Note: the PDK is modified. The flow below ran on IHP SG13G2 with a modified .lib file, in which the cells' delays, pin capacitances and power were randomly rescaled. The results are therefore not those of the original IHP SG13G2. The other PDK files (.lef, .gds, wire RC) are unchanged.

[config.mk]
export PLATFORM = ihp-sg13g2
export DESIGN_NAME = noc16_aes_loader
export DESIGN_NICKNAME = d
export VERILOG_FILES = /design/src/rtl/noc16_aes_loader.sv
export SDC_FILE = /design/constraint.sdc
export NUM_CORES = 2
export LEC_CHECK = 0
export ABC_CLOCK_PERIOD_IN_PS = 5500
export BUFFER_PORTS_ARGS = -buffer_cell sg13g2_buf_2
export CAP_MARGIN = 20
export CORE_AREA = 18 18 608 611
export CTS_CLUSTER_DIAMETER = 80
export DETAILED_ROUTE_END_ITERATION = 8
export DIE_AREA = 0 0 626 629
export GPL_TIMING_DRIVEN = 0
export LIB_FILES = /design/modified/sg13g2_stdcell_typ_1p20V_25C.lib
export PLACE_DENSITY = 0.7
export SLEW_MARGIN = 20
export SYNTH_ARGS = -nofsm -noshare
export SYNTH_HDL_FRONTEND = slang
export SYNTH_SLANG_ARGS = --single-unit
export TNS_END_PERCENT = 50
[constraint.sdc]
create_clock -name clk -period 5.5 [get_ports clk]
set_clock_uncertainty 0.05 [all_clocks]
set_input_delay 0 -clock clk [delete_from_list [all_inputs] [get_ports clk]]
set_output_delay 0 -clock clk [all_outputs]
set_load 0.03 [all_outputs]
[src/rtl/noc16_aes_loader.sv]
// noc16_aes_loader
// Host-side initiator for the NOC16 AES peripheral link. After a start pulse
// it streams the expanded round key (RK_CHUNKS x 64b, CMD_RK), then the IV
// (2 x 64b, CMD_IV), then data_len data chunks taken from the din stream
// (CMD_DATA) over a valid/rdy TX channel. Independently, it captures response
// words tagged CMD_RESP from the RX channel.
//
// Ports
//   clk, reset_n                  clock, asynchronous active-low reset
//   start, data_len, rk_in, iv_in load request and the operands it latches
//   din_data, din_valid, din_rdy  data chunk stream into the loader
//   tx_lo, tx_cmd, tx_valid, tx_rdy  NOC16 TX channel
//   rx_lo, rx_cmd, rx_valid, rx_rdy  NOC16 RX channel
//   busy, done                    load in progress / one-cycle completion pulse
//   resp_data, resp_valid, resp_count  captured responses
//   err                           sticky TX stall timeout flag
//
// Optional feature: define NOC16_LOADER_TIMEOUT_EN to abort a load after
// TIMEOUT_CYCLES consecutive stalled TX cycles. Without it err is tied to 0.
module noc16_aes_loader #(
    parameter int          RK_CHUNKS      = 22,
    parameter int          LEN_W          = 16,
    parameter logic [7:0]  CMD_RK         = 8'h00,
    parameter logic [7:0]  CMD_IV         = 8'h01,
    parameter logic [7:0]  CMD_DATA       = 8'h02,
    parameter logic [7:0]  CMD_RESP       = 8'hEF,
    parameter int          TIMEOUT_CYCLES = 1024
) (
    input  logic                    clk,
    input  logic                    reset_n,
    input  logic                    start,
    input  logic [LEN_W-1:0]        data_len,
    input  logic [RK_CHUNKS*64-1:0] rk_in,
    input  logic [127:0]            iv_in,
    input  logic [63:0]             din_data,
    input  logic                    din_valid,
    output logic                    din_rdy,
    output logic [63:0]             tx_lo,
    output logic [7:0]              tx_cmd,
    output logic                    tx_valid,
    input  logic                    tx_rdy,
    input  logic [63:0]             rx_lo,
    input  logic [7:0]              rx_cmd,
    input  logic                    rx_valid,
    output logic                    rx_rdy,
    output logic                    busy,
    output logic                    done,
    output logic [63:0]             resp_data,
    output logic                    resp_valid,
    output logic [15:0]             resp_count,
    output logic                    err
);

    localparam int IDX_W = $clog2(RK_CHUNKS);
    localparam logic [IDX_W-1:0] RK_LAST = IDX_W'(RK_CHUNKS - 1);
    localparam logic [IDX_W-1:0] IDX_ONE = IDX_W'(1);

    typedef enum logic [2:0] {IDLE, SEND_RK, SEND_IV, SEND_DATA, DONE} state_t;

    state_t                  state;
    logic [RK_CHUNKS*64-1:0] rk_sh;      // upcoming round-key chunks, next one in [63:0]
    logic [127:0]            iv_q;
    logic [LEN_W-1:0]        remaining;  // data chunks not yet pulled from din
    logic [IDX_W-1:0]        idx;        // index of the chunk currently on tx_*

    logic hs;
    logic rem_nz;
    logic iv_last;
    logic din_take;

    assign hs       = tx_valid & tx_rdy;
    assign rem_nz   = (remaining != '0);
    assign iv_last  = (state == SEND_IV) && (idx == IDX_ONE);
    // The first data chunk may load on the final IV handshake so that a
    // fully-ready link sees the whole load back to back without a bubble.
    assign din_rdy  = rem_nz & (((state == SEND_DATA) & (!tx_valid | tx_rdy)) | (iv_last & hs));
    assign din_take = din_valid & din_rdy;
    assign busy     = (state != IDLE);

`ifdef NOC16_LOADER_TIMEOUT_EN
    localparam int CNT_W = $clog2(TIMEOUT_CYCLES + 1);
    localparam logic [CNT_W-1:0] STALL_LAST = CNT_W'(TIMEOUT_CYCLES - 1);
    logic [CNT_W-1:0] stall_cnt;
`else
    assign err = 1'b0;
`endif

    // Load sequencer: every TX handshake loads the next word on the same edge,
    // so tx_lo/tx_cmd only change on a handshake or when tx_valid is low.
    always_ff @(posedge clk or negedge reset_n) begin
        if (!reset_n) begin
            state     <= IDLE;
            rk_sh     <= '0;
            iv_q      <= '0;
            remaining <= '0;
            idx       <= '0;
            tx_lo     <= '0;
            tx_cmd    <= '0;
            tx_valid  <= 1'b0;
            done      <= 1'b0;
`ifdef NOC16_LOADER_TIMEOUT_EN
            stall_cnt <= '0;
            err       <= 1'b0;
`endif
        end else begin
            done <= 1'b0;
            case (state)
                IDLE: begin
                    if (start) begin
                        rk_sh     <= rk_in >> 64;
                        iv_q      <= iv_in;
                        remaining <= data_len;
                        tx_lo     <= rk_in[63:0];
                        tx_cmd    <= CMD_RK;
                        tx_valid  <= 1'b1;
                        idx       <= '0;
                        state     <= SEND_RK;
`ifdef NOC16_LOADER_TIMEOUT_EN
                        err       <= 1'b0;
`endif
                    end
                end
                SEND_RK: begin
                    if (hs) begin
                        if (idx == RK_LAST) begin
                            tx_lo  <= iv_q[63:0];
                            tx_cmd <= CMD_IV;
                            idx    <= '0;
                            state  <= SEND_IV;
                        end else begin
                            tx_lo  <= rk_sh[63:0];
                            rk_sh  <= rk_sh >> 64;
                            idx    <= idx + IDX_ONE;
                        end
                    end
                end
                SEND_IV: begin
                    if (hs) begin
                        if (idx == '0) begin
                            tx_lo <= iv_q[127:64];
                            idx   <= IDX_ONE;
                        end else if (din_take) begin
                            tx_lo     <= din_data;
                            tx_cmd    <= CMD_DATA;
                            remaining <= remaining - LEN_W'(1);
                            state     <= SEND_DATA;
                        end else begin
                            tx_valid <= 1'b0;
                            if (!rem_nz) begin
                                state <= DONE;
                                done  <= 1'b1;
                            end else begin
                                state <= SEND_DATA;
                            end
                        end
                    end
                end
                SEND_DATA: begin
                    if (din_take) begin
                        tx_lo     <= din_data;
                        tx_cmd    <= CMD_DATA;
                        tx_valid  <= 1'b1;
                        remaining <= remaining - LEN_W'(1);
                    end else if (hs) begin
                        tx_valid <= 1'b0;
                        if (!rem_nz) begin
                            state <= DONE;
                            done  <= 1'b1;
                        end
                    end
                end
                DONE: begin
                    state <= IDLE;
                end
                default: begin
                    state <= IDLE;
                end
            endcase
`ifdef NOC16_LOADER_TIMEOUT_EN
            // A stalled word blocks everything above, so the abort can simply
            // override the case statement's (unchanged) results.
            if (tx_valid & !tx_rdy) begin
                if (stall_cnt == STALL_LAST) begin
                    stall_cnt <= '0;
                    tx_valid  <= 1'b0;
                    err       <= 1'b1;
                    state     <= IDLE;
                end else begin
                    stall_cnt <= stall_cnt + CNT_W'(1);
                end
            end else begin
                stall_cnt <= '0;
            end
`endif
        end
    end

    // Response capture runs regardless of the load state; non-response tags
    // are accepted and dropped.
    always_ff @(posedge clk or negedge reset_n) begin
        if (!reset_n) begin
            rx_rdy     <= 1'b0;
            resp_data  <= '0;
            resp_valid <= 1'b0;
            resp_count <= '0;
        end else begin
            rx_rdy     <= 1'b1;
            resp_valid <= 1'b0;
            if (rx_valid && rx_rdy && (rx_cmd == CMD_RESP)) begin
                resp_data  <= rx_lo;
                resp_valid <= 1'b1;
                if (resp_count != 16'hFFFF) begin
                    resp_count <= resp_count + 16'd1;
                end
            end
        end
    end

endmodule

[ihp-sg13g2_excerpts/config.mk]
# Some lines of ihp-sg13g2/config.mk
# The design's config.mk overrides what is set with ?=.
export DONT_USE_CELLS += \
sg13g2_lgcp_1 \
sg13g2_sighold \
sg13g2_slgcp_1 \
sg13g2_dfrbp_2
export CORE_MARGIN ?= 17.5
export PLACE_DENSITY ?= 0.65
export MIN_ROUTING_LAYER    ?= Metal2
export MAX_ROUTING_LAYER    ?= Metal5
[ihp-sg13g2_excerpts/tech.lef]
# Some lines of ihp-sg13g2/lef/sg13g2_tech.lef
LAYER Metal1
  TYPE ROUTING ;
  DIRECTION HORIZONTAL ;
  PITCH 0.42 ;
  WIDTH 0.16 ;
END Metal1
LAYER Metal2
  TYPE ROUTING ;
  DIRECTION VERTICAL ;
  PITCH 0.48 ;
  WIDTH 0.20 ;
END Metal2
LAYER Metal3
  TYPE ROUTING ;
  DIRECTION HORIZONTAL ;
  PITCH 0.42 ;
  WIDTH 0.20 ;
END Metal3
LAYER Metal4
  TYPE ROUTING ;
  DIRECTION VERTICAL ;
  PITCH 0.48 ;
  WIDTH 0.20 ;
END Metal4
LAYER Metal5
  TYPE ROUTING ;
  DIRECTION HORIZONTAL ;
  PITCH 0.42 ;
  WIDTH 0.20 ;
END Metal5
# Some lines of ihp-sg13g2/lef/sg13g2_stdcell.lef
SITE CoreSite
  CLASS CORE ;
  SIZE 0.48 BY 3.78 ;
END CoreSite
[ihp-sg13g2_excerpts/setRC.tcl]
# Some lines of ihp-sg13g2/setRC.tcl
# Resistance in kohm and capacitance in pF, per um of wire. Final timing uses extracted values instead.
set_layer_rc -layer Metal2 -resistance 2.53519E-03 -capacitance 1.69121E-04
set_layer_rc -layer Metal3 -resistance 1.54329E-03 -capacitance 1.82832E-04
set_layer_rc -layer Metal4 -resistance 6.31424E-04 -capacitance 1.66454E-04
set_layer_rc -layer Metal5 -resistance 6.84051E-04 -capacitance 8.57431E-05
set_wire_rc -signal -resistance 2.07259E-03 -capacitance 1.73072E-04
set_wire_rc -clock -resistance 2.48603E-03 -capacitance 1.44812E-04
[ihp-sg13g2_excerpts/modified/cells.lib]
/* Modified .lib (not the original IHP SG13G2 values) */
/* An excerpt, not the whole library; the values are the modified ones that the flow read. Cells:
   for some kinds of gate, the type with the most instances after synthesis. Some cells of the worst
   setup path after layout are included. Some of that path's arcs have their delay table, with only
   the index points near the path's slews and loads. Of an arc's conditions, only those that set its
   delay on the path are kept. Further tables are examples, with their first few index points only.
   Everything else is left out. */
/* /design/modified/sg13g2_stdcell_typ_1p20V_25C.lib (modified) */
library (sg13g2_stdcell_typ_1p20V_25C) {
  delay_model : table_lookup;
  capacitive_load_unit (1,pf);
  leakage_power_unit : "1pW";
  time_unit : "1ns";
  voltage_unit : "1V";
  nom_voltage : 1.2;
  power_lut_template (POWER_7x7ds1) {
    variable_1 : input_transition_time;
    variable_2 : total_output_net_capacitance;
  }
  lu_table_template (TIMING_DELAY_7x7ds1) {
    variable_1 : input_net_transition;
    variable_2 : total_output_net_capacitance;
  }
  power_lut_template (passive_POWER_7x1ds1) {
    variable_1 : input_transition_time;
  }
  cell (sg13g2_a21oi_1) {
    area : 9.072;
    cell_leakage_power : 81.2787;
    pin (Y) {
      direction : "output";
      function : "!((A1*A2)+B1)";
      internal_power () {
        related_pin : "B1";
        rise_power (POWER_7x7ds1) {
          index_1 ("0.0186, 0.0966, 0.174");
          index_2 ("0.001, 0.0234");
          values ( \
            "0.00288826, 0.00346453", \
            "0.00281171, 0.00314401", \
            "0.00301004, 0.00304542" \
          );
        }
      }
    }
    pin (A1) {
      direction : "input";
      capacitance : 0.00379754;
    }
    pin (A2) {
      direction : "input";
      capacitance : 0.00384236;
    }
    pin (B1) {
      direction : "input";
      capacitance : 0.00362665;
    }
  }
  cell (sg13g2_a22oi_1) {
    area : 10.8486;
    pin (Y) {
      direction : "output";
      function : "!((A1*A2)+(B1*B2))";
      timing () {
        related_pin : "B1";
        timing_sense : negative_unate;
        timing_type : combinational;
        when : "(A1 * !A2)";
        cell_fall (TIMING_DELAY_7x7ds1) {
          index_1 ("0.0186, 0.0966, 0.174, 0.3294, 0.6408");
          index_2 ("0.001, 0.0234");
          values ( \
            "0.0660064, 0.222639", \
            "0.109324, 0.285222", \
            "0.135659, 0.338278", \
            "0.171281, 0.425216", \
            "0.217027, 0.560564" \
          );
        }
      }
    }
    pin (A1) {
      direction : "input";
      capacitance : 0.00391055;
    }
    pin (A2) {
      direction : "input";
      capacitance : 0.00390057;
    }
    pin (B1) {
      direction : "input";
      capacitance : 0.00382772;
    }
    pin (B2) {
      direction : "input";
      capacitance : 0.00379939;
    }
  }
  cell (sg13g2_and2_1) {
    area : 9.072;
    cell_leakage_power : 93.5748;
    pin (X) {
      direction : "output";
      function : "(A*B)";
      timing () {
        related_pin : "A";
        timing_sense : positive_unate;
        timing_type : combinational;
        cell_rise (TIMING_DELAY_7x7ds1) {
          index_1 ("0.0186, 0.0966, 0.174");
          index_2 ("0.001, 0.0234");
          values ( \
            "0.10475, 0.21343", \
            "0.15561, 0.265827", \
            "0.188985, 0.300508" \
          );
        }
      }
      internal_power () {
        related_pin : "B";
        rise_power (POWER_7x7ds1) {
          index_1 ("0.0186, 0.0966, 0.174");
          index_2 ("0.001, 0.0234");
          values ( \
            "0.00794628, 0.00835555", \
            "0.00769558, 0.00806195", \
            "0.00764991, 0.00795531" \
          );
        }
      }
    }
    pin (A) {
      direction : "input";
      capacitance : 0.00231373;
    }
    pin (B) {
      direction : "input";
      capacitance : 0.00230787;
    }
  }
  cell (sg13g2_buf_2) {
    area : 9.072;
    cell_leakage_power : 136.159;
    pin (X) {
      direction : "output";
      function : "A";
      timing () {
        related_pin : "A";
        timing_sense : positive_unate;
        timing_type : combinational;
        cell_fall (TIMING_DELAY_7x7ds1) {
          index_1 ("0.0186, 0.0966, 0.174, 0.3294");
          index_2 ("0.001, 0.0468");
          values ( \
            "0.105613, 0.212043", \
            "0.168379, 0.277058", \
            "0.209645, 0.321619", \
            "0.267863, 0.388068" \
          );
        }
      }
    }
    pin (A) {
      direction : "input";
      capacitance : 0.00332646;
    }
  }
  cell (sg13g2_dfrbpq_1) {
    area : 48.9888;
    cell_leakage_power : 546.252;
    pin (Q) {
      direction : "output";
      function : "IQ";
      timing () {
        related_pin : "CLK";
        timing_sense : non_unate;
        timing_type : rising_edge;
        cell_fall (TIMING_DELAY_7x7ds1) {
          index_1 ("0.0186, 0.0966, 0.174");
          index_2 ("0.001, 0.0234");
          values ( \
            "0.180513, 0.244668", \
            "0.224516, 0.288818", \
            "0.254097, 0.318365" \
          );
        }
      }
    }
    pin (CLK) {
      direction : "input";
      capacitance : 0.00240962;
      internal_power () {
        rise_power (passive_POWER_7x1ds1) {
          index_1 ("0.0186, 0.0966, 0.174");
          values ( \
            "0.00994212, 0.00959445, 0.00961821" \
          );
        }
      }
    }
    pin (D) {
      direction : "input";
      capacitance : 0.00123507;
    }
    pin (RESET_B) {
      direction : "input";
      capacitance : 0.00442539;
    }
    ff (IQ,IQN) {
      clear : "RESET_B'";
      clocked_on : "CLK";
      next_state : "D";
    }
  }
  cell (sg13g2_dlygate4sd3_1) {
    area : 16.3296;
    pin (X) {
      direction : "output";
      function : "A";
      timing () {
        related_pin : "A";
        timing_sense : positive_unate;
        timing_type : combinational;
        cell_fall (TIMING_DELAY_7x7ds1) {
          index_1 ("0.3294, 0.6408, 1.263");
          index_2 ("0.001, 0.0234");
          values ( \
            "0.863471, 0.998686", \
            "1.02607, 1.1615", \
            "1.25869, 1.39362" \
          );
        }
      }
    }
    pin (A) {
      direction : "input";
      capacitance : 0.00190722;
    }
  }
  cell (sg13g2_inv_1) {
    area : 5.4432;
    cell_leakage_power : 41.5821;
    pin (Y) {
      direction : "output";
      function : "!(A)";
      timing () {
        related_pin : "A";
        timing_sense : negative_unate;
        timing_type : combinational;
        cell_rise (TIMING_DELAY_7x7ds1) {
          index_1 ("0.0186, 0.0966, 0.174");
          index_2 ("0.001, 0.0234");
          values ( \
            "0.0310527, 0.128194", \
            "0.0601484, 0.192342", \
            "0.0746835, 0.243155" \
          );
        }
      }
    }
    pin (A) {
      direction : "input";
      capacitance : 0.00263805;
    }
  }
  cell (sg13g2_mux2_1) {
    area : 18.144;
    cell_leakage_power : 204.461;
    pin (X) {
      direction : "output";
      function : "(!S*A0)+(S*A1)";
      timing () {
        related_pin : "A0";
        timing_sense : positive_unate;
        timing_type : combinational;
        cell_rise (TIMING_DELAY_7x7ds1) {
          index_1 ("0.0186, 0.0966, 0.174");
          index_2 ("0.001, 0.0234");
          values ( \
            "0.100314, 0.189982", \
            "0.145406, 0.235497", \
            "0.176091, 0.267316" \
          );
        }
      }
    }
    pin (A0) {
      direction : "input";
      capacitance : 0.00333666;
    }
    pin (A1) {
      direction : "input";
      capacitance : 0.00346153;
    }
    pin (S) {
      direction : "input";
      capacitance : 0.00606037;
    }
  }
  cell (sg13g2_nand3_1) {
    area : 9.072;
    cell_leakage_power : 49.6953;
    pin (Y) {
      direction : "output";
      function : "!(A*B*C)";
      timing () {
        related_pin : "A";
        timing_sense : negative_unate;
        timing_type : combinational;
        cell_rise (TIMING_DELAY_7x7ds1) {
          index_1 ("0.0966, 0.174, 0.3294, 0.6408");
          index_2 ("0.001, 0.0234");
          values ( \
            "0.0576742, 0.154871", \
            "0.0714197, 0.194832", \
            "0.089468, 0.257099", \
            "0.109713, 0.347189" \
          );
        }
      }
    }
    pin (A) {
      direction : "input";
      capacitance : 0.00357091;
    }
    pin (B) {
      direction : "input";
      capacitance : 0.00373177;
    }
    pin (C) {
      direction : "input";
      capacitance : 0.00369417;
    }
  }
  cell (sg13g2_nor2_1) {
    area : 7.2576;
    cell_leakage_power : 63.8511;
    pin (Y) {
      direction : "output";
      function : "!(A+B)";
      timing () {
        related_pin : "A";
        timing_sense : negative_unate;
        timing_type : combinational;
        cell_rise (TIMING_DELAY_7x7ds1) {
          index_1 ("0.0186, 0.0966");
          index_2 ("0.001, 0.0234, 0.039");
          values ( \
            "0.0629219, 0.259375, 0.394044", \
            "0.0984159, 0.30606, 0.441182" \
          );
        }
      }
    }
    pin (A) {
      direction : "input";
      capacitance : 0.00328393;
    }
    pin (B) {
      direction : "input";
      capacitance : 0.00315258;
    }
  }
  cell (sg13g2_o21ai_1) {
    area : 9.072;
    cell_leakage_power : 77.2504;
    pin (Y) {
      direction : "output";
      function : "!((A1+A2)*B1)";
      timing () {
        related_pin : "B1";
        timing_sense : negative_unate;
        timing_type : combinational;
        when : "(!A1 * A2)";
        cell_rise (TIMING_DELAY_7x7ds1) {
          index_1 ("0.0966, 0.174");
          index_2 ("0.001, 0.0234");
          values ( \
            "0.0529915, 0.156091", \
            "0.066263, 0.194457" \
          );
        }
      }
    }
    pin (A1) {
      direction : "input";
      capacitance : 0.0032704;
    }
    pin (A2) {
      direction : "input";
      capacitance : 0.00324038;
    }
    pin (B1) {
      direction : "input";
      capacitance : 0.00311334;
    }
  }
  cell (sg13g2_or2_1) {
    area : 9.072;
    cell_leakage_power : 68.937;
    pin (X) {
      direction : "output";
      function : "(A+B)";
      timing () {
        related_pin : "A";
        timing_sense : positive_unate;
        timing_type : combinational;
        cell_rise (TIMING_DELAY_7x7ds1) {
          index_1 ("0.0186, 0.0966, 0.174");
          index_2 ("0.001, 0.0234");
          values ( \
            "0.0851137, 0.184735", \
            "0.141231, 0.241642", \
            "0.17742, 0.279145" \
          );
        }
      }
    }
    pin (A) {
      direction : "input";
      capacitance : 0.00311063;
    }
    pin (B) {
      direction : "input";
      capacitance : 0.00289437;
    }
  }
  cell (sg13g2_tiehi) {
    area : 7.2576;
    cell_leakage_power : 56.9048;
    pin (L_HI) {
      direction : "output";
      function : "1";
    }
  }
  cell (sg13g2_xnor2_1) {
    area : 14.5152;
    cell_leakage_power : 122.703;
    pin (Y) {
      direction : "output";
      function : "!(A^B)";
      timing () {
        related_pin : "A";
        timing_sense : non_unate;
        timing_type : combinational;
        cell_rise (TIMING_DELAY_7x7ds1) {
          index_1 ("0.0186, 0.0966");
          index_2 ("0.001, 0.0234, 0.039");
          values ( \
            "0.0951932, 0.326226, 0.483607", \
            "0.143391, 0.38252, 0.540538" \
          );
        }
      }
    }
    pin (A) {
      direction : "input";
      capacitance : 0.00466609;
    }
    pin (B) {
      direction : "input";
      capacitance : 0.0042233;
    }
  }
}
Results with the modified .lib:
; The excerpt's cells in the synthesized netlist
[synth_cells_by_type]
columns = cell_type, count, total_area_um2
row1 = a21oi_1, 2590, 23496.5
row2 = dfrbpq_1, 1646, 80635.6
row3 = nor2_1, 1369, 9935.7
row4 = and2_1, 1225, 11113.2
row5 = buf_2, 507, 4599.5
row6 = nand3_1, 206, 1868.8
row7 = mux2_1, 195, 3538.1
row8 = o21ai_1, 167, 1515.0
row9 = inv_1, 143, 778.4
row10 = a22oi_1, 137, 1486.3
row11 = xnor2_1, 3, 43.5
row12 = or2_1, 3, 27.2
row13 = tiehi, 1, 7.3
row14 = other types (22), 380, 4029.8
row15 = all cells, 8572, 143074.8

; Worst setup path after layout, arc by arc
; Extracted parasitics: loads include the wires, and delays are computed at the effective capacitance, not at the whole load.
[layout_launch]
path_kind = register to register
launch_clk_at_ns = 0.9721
[layout_path_arcs]
columns = cell_type, pins, edge_in_out, wire_delay_in_ns, input_slew_ns, output_load_pF, cell_delay_ns, out_arrival_ns
row1 = dfrbpq_1, CLK to Q, rise to fall, 0.0000, 0.0482, 0.0044, 0.2069, 1.1790
row2 = buf_2, A to X, fall to fall, 0.0000, 0.0275, 0.0291, 0.1780, 1.3570
row3 = buf_2, A to X, fall to fall, 0.0004, 0.0975, 0.0174, 0.2076, 1.5650
row4 = buf_1, A to X, fall to fall, 0.0002, 0.0696, 0.0414, 0.2946, 1.8597
row5 = o21ai_1, A2 to Y, fall to rise, 0.0005, 0.2298, 0.0052, 0.1646, 2.0248
row6 = buf_1, A to X, rise to rise, 0.0001, 0.1234, 0.0751, 0.5186, 2.5435
row7 = buf_1, A to X, rise to rise, 0.0022, 0.5345, 0.0954, 0.7448, 3.2905
row8 = buf_1, A to X, rise to rise, 0.0082, 0.6770, 0.0207, 0.4211, 3.7198
row9 = buf_1, A to X, rise to rise, 0.0002, 0.1764, 0.0747, 0.5427, 4.2626
row10 = a22oi_1, B1 to Y, rise to fall, 0.0025, 0.5318, 0.0162, 0.4125, 4.6776
row11 = nand3_1, A to Y, fall to rise, 0.0004, 0.3145, 0.0175, 0.2081, 4.8861
row12 = a22oi_1, B1 to Y, rise to fall, 0.0005, 0.1700, 0.0206, 0.3105, 5.1971
row13 = dlygate4sd3_1, A to X, fall to fall, 0.0006, 0.3740, 0.0120, 0.9533, 6.1510
row14 = o21ai_1, B1 to Y, fall to rise, 0.0003, 0.1108, 0.0085, 0.0913, 6.2425
[layout_capture]
arrival_ns = 6.2426
required_time_ns = 6.2507
slack_ns = 0.0081

Results with the modified .lib:
==> results.tsv <==
metric	value	unit
status	complete, but fails checks	
violations	fanout limit	
period_needed	5.49	ns
die_area	394000	um^2
p_per_area	149	nW/um^2
setup_violations	0	
die_h	629	um
peakVddDrop	5380	uV
clkTransAtPathRegs	0.05	ns
grt_pass1_wl	894000	um
end_kind	register	
cts_sinks	1646	
metal4_length	152000	um
fin_crit_sh	0.999	
drv_fanout	1	
worst_slew_pin_slew	0.911	ns
antenna_found_initial	36	
worstSetupPathType	register to register	
cts_buffer_depth	4	
cap_violations	0	
drive_above_1_share	0.186	
drc	0	
yosys.area.top_type	dfrbpq_1	
synth_cells	8572	
tritoncts	done	
dr.pass1.iters	8	
cpPeakStageDelay	0.95	ns
die_w	626	um
numCtsBuffers	256	
hold_path.class	input port to register	
area_growth	58.1	%
drt-metal2-wl	286000	um
wl	732000	um
wl_metal3	278000	um
crit_fanout	8	
place_ws	-0.0780	ns
grt_use_total	0.206	
tap_cells	0	
crit_family	buffers and inverters	
ctsHtreeMaxLevel	5	
cts_setup_buffers	0	
mostFrequentLayoutCells	2,871 x dlygate4sd3_1, 2,590 x a21oi_1, 2,356 x buf_2	
clk_latency	0.98	ns
dp_hpwl	461000	um
final_common_cell	dlygate4sd3_1	
required	6.25	ns
antenna_left	0	
wire_per_inst	50.3	um
avgSynthCellArea	16.7	um^2
crit_buf_inv	8	
core_region_area	348000	um^2
viasPerCell	7.57	
grt_max_degree	17	
startpoint_type	register	
drt_iter0_markers	16500	
num_io_pins	1853	
final_util	0.651	
p_leak	9420	nW
worstPathArrival	6.24	ns
fmax	182	MHz
crit_chain	buf_2, buf_2, buf_1, o21ai_1, buf_1, buf_1, buf_1, buf_1, a22oi_1, nand3_1, a22oi_1, dlygate4sd3_1, o21ai_1	
yosysWarnings	1	
globalplace.congestion	0.661	
io_buffers	1845	
fin_nets	16200	
yosysSeqAreaShare	0.564	
grt_pass1_vias	94800	
crit_path_frequent_cell	buf_1	
slowest_stage	dlygate4sd3_1	
start_util	0.412	
slew_headroom	0.637	
ys_ff_latch	1646	
overflow	0	
ys_types	35	
synth.area.top_cells	dfrbpq_1 56%, a21oi_1 16%, and2_1 7.8%	
vias	110000	
row_count	156	
maxSlewViolCount	0	
root_buffer	buf_16	
synth_top_area_share	0.564	
syn_area	143000	um^2
fin_ws	0.00810	ns
hold_violations	0	
## where the power goes
part           switching [mW]  internal, mW  total, mW
registers               0.184          14.8       15.0
clock network            4.40          9.36       13.8
logic                    2.29          2.76       5.05
## metrics by stage
stage	hold slack (ns)	setup TNS [ns]	instance area [um^2]	cells	power (mW)
finish	0.130	0	226000	14600	33.8
floorplan	0.0621	0	143000	8578	16.3
CTS	-0.752	0	217000	14000	32.4
global route	-0.0369	-0.912	226000	14500	34.0
global placement	0.181	-	160000	10400	19.2
detailed placement	0.190	-0.425	167000	11400	18.0
## sequential cells by signal, summed over array words and instances, names as in the netlist, 2 cells and up
signal      cells
rk_sh        1344
resp_data      64
tx_cmd          2
resp_count     16
state           3
remaining      16
tx_lo          64
iv_q          128
idx             5
## logic make-up after synthesis
logic type,Yosys count,share of synthesized area
xor+xnor,5,0.000507
simple gates,2956,0.172
buf+inv,869,0.0535
other cells,2,0.000101
flops,1646,0.564
compound gates,2899,0.186
mux,195,0.0247
## layer usage
metal	global-route usage	vias up	part of all wire
Metal3	0.301	14200	0.38
Metal5	0.00687	-	0.021
Metal1	-	42300	-
Metal4	0.0727	1684	0.21
Metal2	0.462	52000	0.39
## what timing repair did
action                                  in CTS  in global routing
resized for setup                            1                 10
endpoints found under the setup margin       6                 31
gates cloned                                 0                  0
endpoints found under the hold margin     1641                490
hold buffers                              2332                539
## cell type report
type                            count  area [um^2]
Buffer                            726         6880
Multi-Input combinational cell   6055        54800
Antenna cell                       22          120
Fill cell                       14200       121000
Tie cell                            8         58.1
Timing Repair Buffer             5676        70600
Inverter                          143          778
Clock inverter                      2         12.7
Clock buffer                      272        12300
Sequential cell                  1646        80600
## synthesized netlist by cell type (all sizes together)
cell type  count
a21oi       2591
dfrbpq      1646
nor2        1369
and2        1225
buf          726
nand3        206
mux2         195
o21ai        167
inv          143
a22oi        137
nand3b        70
nand2         33
nor3          17
nand2b        10
nand4          5
nor2b          5
and3           4
nor4           4
or2            4
a21o           3
xnor2          3
or3            2
xor2           2
a221oi         1
and4           1
or4            1
tiehi          1
tielo          1
## worst paths after layout
check / start / endpoint / slack (ns) / cells past startpoint
min in group asynchronous: reset_n / rk_sh[642] / 0.81 / 3
setup / recovery: state[0] / tx_lo[39] / 0.008 / 13
setup reg to reg: state[0] / tx_lo[39] / 0.008 / 13
max in group asynchronous: reset_n / iv_q[119] / 1.56 / 9
hold reg to reg: tx_lo[10] / tx_lo[10] / 0.33 / 2
hold / removal: rk_in[461] / rk_sh[397] / 0.13 / 4
## worst register-to-register path, stage by stage (launching register included)
cell and delay, ns:
dfrbpq_1 0.21, buf_2 0.18, buf_2 0.21, buf_1 0.29, o21ai_1 0.17, buf_1 0.52
buf_1 0.75, buf_1 0.43, buf_1 0.54, a22oi_1 0.41, nand3_1 0.21, a22oi_1 0.31
dlygate4sd3_1 0.95, o21ai_1 0.09
No activity file was read; power rests on OpenSTA's default activity.
